### src/rtl/intersection_ctrl.sv
// -----------------------------------------------------------------------------
// intersection_ctrl
//
// Purpose:
//    Traffic-light controller for a two-road intersection. NS is the main road:
//    it stays green until a vehicle waits on EW or a pedestrian has pressed the
//    button, and then only after a minimum green time. The cycle is
//    NS_GREEN -> NS_YELLOW -> ALL_RED_1 -> EW_GREEN -> EW_YELLOW -> ALL_RED_2.
//    All timing is in ticks. A tick is one clock cycle in every TICK_DIV
//    cycles, produced by a free-running prescaler.
//
// Ports:
//    clock_100mhz  in   sole clock, rising edge
//    rst           in   synchronous active-high reset
//    sensor_ew     in   EW vehicle present (level, sampled on tick cycles only)
//    ped_req       in   pedestrian button (any high cycle latches a request)
//    ns_light      out  NS lamps one-hot {red, yellow, green}
//    ew_light      out  EW lamps one-hot {red, yellow, green}
//    walk          out  walk signal for crossing NS, shown during EW_GREEN
//    tick          out  one-cycle timing tick (debug)
//    state_o       out  current state code (0..5)
// -----------------------------------------------------------------------------
module intersection_ctrl #(
   parameter int TICK_DIV = 100,
   parameter int T_NS_MIN = 6,
   parameter int T_YEL    = 2,
   parameter int T_AR     = 1,
   parameter int T_EW     = 5
) (
   input  logic       clock_100mhz,
   input  logic       rst,
   input  logic       sensor_ew,
   input  logic       ped_req,
   output logic [2:0] ns_light,
   output logic [2:0] ew_light,
   output logic       walk,
   output logic       tick,
   output logic [2:0] state_o
);

   localparam int PW = $clog2(TICK_DIV);

   // The state timer only needs to reach the longest duration minus one.
   localparam int TMAX_A = (T_NS_MIN > T_YEL) ? T_NS_MIN : T_YEL;
   localparam int TMAX_B = (T_AR > T_EW) ? T_AR : T_EW;
   localparam int TMAX   = (TMAX_A > TMAX_B) ? TMAX_A : TMAX_B;
   localparam int TW     = (TMAX < 2) ? 1 : $clog2(TMAX);

   localparam logic [2:0] LAMP_RED = 3'b100;
   localparam logic [2:0] LAMP_YEL = 3'b010;
   localparam logic [2:0] LAMP_GRN = 3'b001;

   typedef enum logic [2:0] {
      NS_GREEN  = 3'd0,
      NS_YELLOW = 3'd1,
      ALL_RED_1 = 3'd2,
      EW_GREEN  = 3'd3,
      EW_YELLOW = 3'd4,
      ALL_RED_2 = 3'd5
   } state_t;

   state_t        state_q, state_d;
   logic [PW-1:0] presc_q, presc_d;
   logic [TW-1:0] tcnt_q,  tcnt_d;
   logic          pend_q,  pend_d;
   logic          walk_q,  walk_d;

   logic          tick_w;
   logic          enter_ew;
   logic [2:0]    ns_w, ew_w;

   // ---------------------------------------------------------------------------
   // State register
   // ---------------------------------------------------------------------------
   always_ff @(posedge clock_100mhz) begin
      if (rst) begin
         state_q <= NS_GREEN;
         presc_q <= '0;
         tcnt_q  <= '0;
         pend_q  <= 1'b0;
         walk_q  <= 1'b0;
      end else begin
         state_q <= state_d;
         presc_q <= presc_d;
         tcnt_q  <= tcnt_d;
         pend_q  <= pend_d;
         walk_q  <= walk_d;
      end
   end

   // ---------------------------------------------------------------------------
   // Next-state and output decode
   // ---------------------------------------------------------------------------
   always_comb begin
      state_d  = state_q;
      ns_w     = LAMP_RED;
      ew_w     = LAMP_RED;

      tick_w   = (presc_q == PW'(TICK_DIV - 1));
      presc_d  = tick_w ? '0 : presc_q + PW'(1);

      // Every timed exit is qualified by tick_w, so a state always ends on
      // the edge that closes a tick cycle and lasts a whole number of ticks.
      case (state_q)
         NS_GREEN: begin
            ns_w = LAMP_GRN;
            // sensor_ew only matters on the tick cycle itself; short pulses
            // between ticks are deliberately ignored.
            if (tick_w && (tcnt_q == TW'(T_NS_MIN - 1)) && (sensor_ew || pend_q))
               state_d = NS_YELLOW;
         end
         NS_YELLOW: begin
            ns_w = LAMP_YEL;
            if (tick_w && (tcnt_q == TW'(T_YEL - 1)))
               state_d = ALL_RED_1;
         end
         ALL_RED_1: begin
            if (tick_w && (tcnt_q == TW'(T_AR - 1)))
               state_d = EW_GREEN;
         end
         EW_GREEN: begin
            ew_w = LAMP_GRN;
            if (tick_w && (tcnt_q == TW'(T_EW - 1)))
               state_d = EW_YELLOW;
         end
         EW_YELLOW: begin
            ew_w = LAMP_YEL;
            if (tick_w && (tcnt_q == TW'(T_YEL - 1)))
               state_d = ALL_RED_2;
         end
         ALL_RED_2: begin
            if (tick_w && (tcnt_q == TW'(T_AR - 1)))
               state_d = NS_GREEN;
         end
         default: begin
            // Illegal codes show all-red and rejoin via the clearance state.
            state_d = ALL_RED_2;
         end
      endcase

      // The state timer restarts on every change. In NS_GREEN it holds at
      // T_NS_MIN-1, so a waiting request is served on the very next tick.
      tcnt_d = tcnt_q;
      if (state_d != state_q)
         tcnt_d = '0;
      else if (tick_w && !((state_q == NS_GREEN) && (tcnt_q == TW'(T_NS_MIN - 1))))
         tcnt_d = tcnt_q + TW'(1);

      // A press on the entry edge is served by this green, so it must not
      // also leave a pending request behind.
      enter_ew = (state_d == EW_GREEN) && (state_q != EW_GREEN);
      pend_d   = enter_ew ? 1'b0 : (pend_q | ped_req);

      if (enter_ew)
         walk_d = pend_q | ped_req;
      else if (state_d == EW_GREEN)
         walk_d = walk_q;
      else
         walk_d = 1'b0;
   end

   assign ns_light = ns_w;
   assign ew_light = ew_w;
   assign walk     = walk_q;
   assign tick     = tick_w;
   assign state_o  = state_q;

endmodule

### config.mk
export PLATFORM = ihp-sg13g2
export DESIGN_NAME = intersection_ctrl
export DESIGN_NICKNAME = d
export VERILOG_FILES = /design/src/rtl/intersection_ctrl.sv
export SDC_FILE = /design/constraint.sdc
export NUM_CORES = 1
export LEC_CHECK = 0
export BUFFER_PORTS_ARGS = -buffer_cell sg13g2_buf_1
export CAP_MARGIN = 20
export CORE_AREA = 20 20 83 86
export CTS_BUF_LIST = sg13g2_buf_2 sg13g2_buf_4 sg13g2_buf_8
export CTS_CLUSTER_SIZE = 7
export DETAILED_ROUTE_END_ITERATION = 6
export DIE_AREA = 0 0 103 106
export GPL_TIMING_DRIVEN = 0
export HOLD_SLACK_MARGIN = 0.1
export PLACE_DENSITY = 0.72
export SETUP_SLACK_MARGIN = 0.15
export SLEW_MARGIN = 20
export SYNTH_ARGS = -nofsm -noshare
export SYNTH_HDL_FRONTEND = slang
export SYNTH_SLANG_ARGS = --single-unit
### constraint.sdc
create_clock -name clock_100mhz -period 1.9 [get_ports clock_100mhz]
set_input_delay 0.38 -clock clock_100mhz [delete_from_list [all_inputs] [get_ports clock_100mhz]]
set_output_delay 0.38 -clock clock_100mhz [all_outputs]
set_load 0.01 [all_outputs]
Yosys cells after proc, flatten, opt, wreduce, memory -nomap -nowiden
Cells that the tools add are included.
{ "classes": {"n_shift": 0, "n_addsub": 2, "div": 0, "order_cmp": 0, "muxes": 11, "n_eq_ne": 13, "n_bitwise": 1, "multipliers": 0, "n_reduce_logical": 15} }
{ "ops": {"columns": ["operator", "n"], "rows": [
  ["3-bit two-way mux", 6],
  ["3-bit case mux with 6 select lines", 1],
  ["3-bit == test (second input constant)", 4],
  ["3-bit case mux with 2 select lines", 2],
  ["3-bit by 2-bit == test with 1-bit output (second input constant)", 3],
  ["1-bit logical AND", 8],
  ["7-bit by 1-bit adder with 7-bit output (second input constant)", 1],
  ["7-bit == test (second input constant)", 1],
  ["3-bit by 1-bit == test with 1-bit output (second input constant)", 2],
  ["3-bit logical NOT", 2],
  ["2-bit OR reduction", 3],
  ["3-bit by 1-bit adder with 3-bit output (second input constant)", 1],
  ["3-bit by 2-bit != test with 1-bit output (second input constant)", 1],
  ["3-bit != test", 1],
  ["1-bit two-way mux", 2],
  ["2-bit != test (second input constant)", 1],
  ["1-bit logical NOT", 1],
  ["1-bit logical OR", 1],
  ["1-bit bitwise OR", 1]
]} }
{ "totals": {"out_inout_bits": 11, "ramBits": 0, "romBits": 0, "inputBits": 4, "mem_count": 0, "register_bits": 15, "latchBits": 0, "word_cells": 47} }

Longest topological paths before layout
{ "depth": {"word_depth": 8, "mapped_depth": 8} }

Worst setup path after synthesis
No wires, ideal clock.
{ "synth_path": {"path_type": "flip-flop to flip-flop", "start": "register presc_q[2]", "end": "register tcnt_q[0]", "arrival_time_ns": 1.098, "setup_time_ns": 0.138, "path_slack_ns": 0.664, "synth_period_minus_slack_ns": 1.236, "t_required_ns": 1.762, "stages_incl_launch_ff": 9, "cell_sequence": "dfrbpq_1 or2_1 or3_1 buf_4 inv_4 and4_1 o21ai_1 a21o_1 a221oi_1"} }
{ "synth_via": {"elab_chain_len": 7, "word_cells_on_any_way": 16, "classes_between": "eq/ne (2); mux (7); reduce/logical (7)"} }
{ "synth_lines": {"columns": ["element", "line_no", "rtl"], "rows": [
  ["start, declared", "63", "logic [PW-1:0] presc_q, presc_d;"],
  ["start signal, assigned", "84", "presc_q <= presc_d;"],
  ["7-bit == test (*)", "99", "tick_w = (presc_q == PW'(TICK_DIV - 1));"],
  ["via tick", "37", "output logic tick,"],
  ["1-bit logical AND (2 in a row)", "109", "if (tick_w && (tcnt_q == TW'(T_NS_MIN - 1)) && (sensor_ew || pend_q))"],
  ["3-bit two-way mux", "109", null],
  ["3-bit case mux with 6 select lines", "104", "case (state_q)"],
  ["3-bit != test", "144", "if (state_d != state_q)"],
  ["2-bit OR reduction (no line)", null, null],
  ["end signal, assigned", "85", "tcnt_q <= tcnt_d;"],
  ["end, declared", "64", "logic [TW-1:0] tcnt_q, tcnt_d;"]
]} }
The timed path passes the listed nets; every way through them passes the cells marked *.
A chain may end at the register's enable or synchronous reset.

Worst setup path after layout
{ "layout_path": {"start": "register presc_q[2]", "end": "register tcnt_q[0]"} }
{ "layout_via": {"elab_chain_len": 7, "word_cells_on_any_way": 16, "classes_between": "eq/ne (2); mux (7); reduce/logical (7)"} }
{ "layout_lines": {"columns": ["element", "line_no"], "rows": [
  ["7-bit == test (*)", "99"],
  ["1-bit logical AND (2 in a row)", "109"],
  ["3-bit two-way mux", "109"],
  ["3-bit case mux with 6 select lines", "104"],
  ["3-bit != test", "144"],
  ["2-bit OR reduction (no line)", null]
]} }
Mark *: on every way between the ends. The rest lies on a longest branch, timed or not.

==> key figures <==
Route
  • Drt wl/cell: 20.4 um
  • Metal2 wire length: 1660 um
  • First-pass DRT Iterations: 4
  • Final WL: 3180 um
  • DRC Markers: 0
  • DR vias/cell: 5.72
  • Vias: 893
  • Metal4 WL: 106 um
  • DR iter-0 viols: 91
  • Routed wl Metal3: 1420 um
  • DRT antenna net count: 0

Hold path
  • Hold Path Class: reg -> reg
  • Hold path depth: 2
  • Min-Delay Endpoint: walk
  • HP Start: walk

Clock network
  • Inserted Clock Buffers: 5
  • Post-CTS setup buffers: 0
  • Post-CTS sizing: 0
  • CTS clk-pin slew, worst paths: 60 ps
  • Clock sink total: 15
  • Clk Latency, worst-skew pair: 190 ps
  • CTS root buffer: buf_2
  • Bufs on Longest Clock Path: 2
  • CTS tree: done
  • H-tree Lvls: 2
  • Hold buffer count at cts: 0

Die
  • I/O pins: 15
  • Die span in x: 103 um
  • Initial Util: 45.1%
  • Die height: 106 um
  • Number of well taps: 0
  • Die area: 0.0109 sq mm
  • Row count: 16
  • Core box area: 0.00377 sq mm

Timing
  • Period utilization: 79.4%
  • Min Clock Period, post-route: 1510 ps
  • Final Hold Vio Count: 0
  • Final setup viols: 0
  • Setup TNS: 0 ps
  • Max-fanout violation count: 0
  • Slew HR: 87.2%
  • Slew @ Worst Pin: 322 ps
  • RSZ-0062 raised after global routing: false
  • Max-slew violations: 0
  • Final Skew: 10.8 ps
  • Maximum clock rate: 662 MHz

Pwr
  • Clk network pwr share: 22.0%
  • Part of the power in registers: 75.1%
  • Pwr per Cell Area: 291 mW/mm^2
  • Psw: 0.0000884 W
  • Combinational power share: 2.9%
  • Leak: 115 nW
  • Total power: 0.000581 W
  • P_int: 0.000492 W
  • Peak supply drop: 0.00218 V
  • Switching part of the total: 15.2%

Outcome
  • Status: completed

Worst setup path
  • WS Path Type: reg -> reg
  • Reg-to-reg endpoint: tcnt_q[0]
  • CP max stage delay: 220 ps
  • Crit path DAT: 1550 ps
  • Worst r2r src: presc_q[2]
  • Critical path capture point type: register
  • Worst-case reg-to-reg path depth: 9
  • CP required: 1940 ps
  • R2r setup slk: 390 ps
  • Crit-path slowest cell: dfrbpq_1
  • Worst-path fanout max: 8
  • Startpoint types: register
  • CP Cell Sequence: or2_1, or3_1, buf_4, inv_4, buf_1, and4_1, o21ai_1, a21o_1, a221oi_1

Placement
  • Detailed placement HPWL: 2490 um
  • Inst Count DP: 150
  • Port bufs: 13
  • Gpl congestion: 0.499

Synthesis
  • Synth top area share: 43.2%
  • Area leader, netlist: dfrbpq_1
  • Synth Instances: 117
  • Yosys warnings: 1
  • Sequential share of the synthesized area: 43.2%
  • Synth unique cells: 30
  • FF+latch count, synth: 15
  • Average size of a mapped cell: 14.5 sq um
  • Synth Cell Area: 0.00170 sq mm
  • Area contributors post-synth: dfrbpq_1 43%, nor2_1 8.1%, nand3_1 4.3%

Cells and area
  • Nets: 161
  • P&R area growth vs syn: 17.1%
  • Antenna diodes: 0
  • Finished Layout Cells: 156
  • Share of cells above drive strength 1: 6.41%
  • Fillers: 238

Global routing
  • First-pass GRT wire length: 5320 um
  • Tot GR Track Use: 4.49%
  • Vias in the first global route: 914
  • Initial antenna violation count: 0
  • Largest net degree at the start of global routing: 9
  • Grt ovf: 0

Run
  • Max Cap Viol: 0
==> registers in the layout, indices dropped and copies added (netlist names) <==
name	flops
presc_q	7
state_o	3
tcnt_q	3
pend_q	1
walk	1
==> layout by cell type (no fill, tap or decap), drive strengths merged <==
cell    count
buf        28
nor2       19
dfrbpq     15
tiehi      15
inv         9
nand3       8
nand2       7
o21ai       6
nand2b      5
nand4       5
nor3        5
a221oi      4
and2        4
a21oi       4
xnor2       4
or2         4
nor4        3
and4        2
nor2b       2
xor2        2
or3         1
mux2        1
a22oi       1
or4         1
a21o        1
==> critical path: cells and delay by family, from the launching register on <==
kind	cells	cell delay, ps
flip-flops	1	220
buffers and inverters	3	270
AND/OR/NAND/NOR	3	470
AO/OA/AOI/OAI	3	420
==> cell type report <==
cell class                      count  area [sq um]  area share, %
Tie cell                           15           109           5.46
Inverter                            8          49.0           2.46
Timing Repair Buffer               19           138           6.92
Multi-Input combinational cell     89           873           43.8
Clock buffer                        5          45.4           2.28
Clock inverter                      1          5.44          0.273
Buffer                              4          38.1           1.91
Sequential cell                    15           735           36.9
==> cells by family (layout without fill, tap and decap cells) <==
logic type                count (synthesis)  in the layout  share of synthesized area (%)
other                                     1             15                          0.426
AOI/OAI and AO/OA                        16             16                           10.1
and+or+nand+nor                          66             66                           35.0
muxes                                     1              1                           1.07
buffers and inverters                    12             37                           5.12
DFF                                      15             15                           43.2
xor gates and xnor gates                  6              6                           5.12
==> cell usage after synthesis <==
cell type,instances
a221oi_1,4
and2_1,4
xnor2_1,4
o21ai_1,6
or4_1,1
or2_2,1
nand3_1,8
a21oi_1,4
a22oi_1,1
a21o_1,1
nand4_1,5
xor2_1,2
buf_2,1
nor3_2,1
dfrbpq_1,15
buf_4,1
nor3_1,4
inv_4,1
buf_1,2
mux2_1,1
nand2b_1,5
nor4_1,3
nor2b_1,2
nor2_1,19
nand2_1,7
tiehi,1
inv_1,7
or2_1,3
and4_1,2
or3_1,1
==> stage by stage <==
step                      hold slack, ps  area (sq um)  setup slack (ps)  utilization [%]
after global placement               287          1900               507             50.3
after global routing                 326          1990               299             52.8
after floorplan                      269          1800               664                -
after detailed placement             294          1940               410             51.4
after CTS                            309          1990               394             52.8
final                                306          1990               391             52.8
==> worst max path at each step <==
stage          startpoint   endpoint  slack [ps]  depth (start not counted)
2_1_floorplan  presc_q[2]  tcnt_q[0]         660                          8
3_3_place_gp   presc_q[2]  tcnt_q[0]         510                          6
3_5_place_dp   presc_q[2]  tcnt_q[0]         410                          9
4_1_cts        presc_q[2]  tcnt_q[0]         390                          9
5_1_grt        presc_q[2]  tcnt_q[0]         300                          9
6_report       presc_q[2]  tcnt_q[0]         390                          9
==> power by group through the flow <==
stage	registers [W]	logic (W)	clock network, W
5_1_grt	0.000436	0.0000202	0.000149
3_5_place_dp	0.000442	0.0000168	0
4_1_cts	0.000436	0.0000169	0.000133
6_report	0.000436	0.0000171	0.000128
3_3_place_gp	0.000442	0.0000156	0
2_1_floorplan	0.000441	0.0000127	0
==> routing by layer <==
| layer | vias to the layer above | share of wire (%) | track usage [%] |
|---|---|---|---|
| Metal2 | 386 | 52 | 11.9 |
| Metal1 | 481 | - | - |
| Metal5 | - | 0 | 0 |
| Metal3 | 26 | 45 | 6.81 |
| Metal4 | 0 | 3.3 | 0 |
Power figures use the tool's default switching activity.
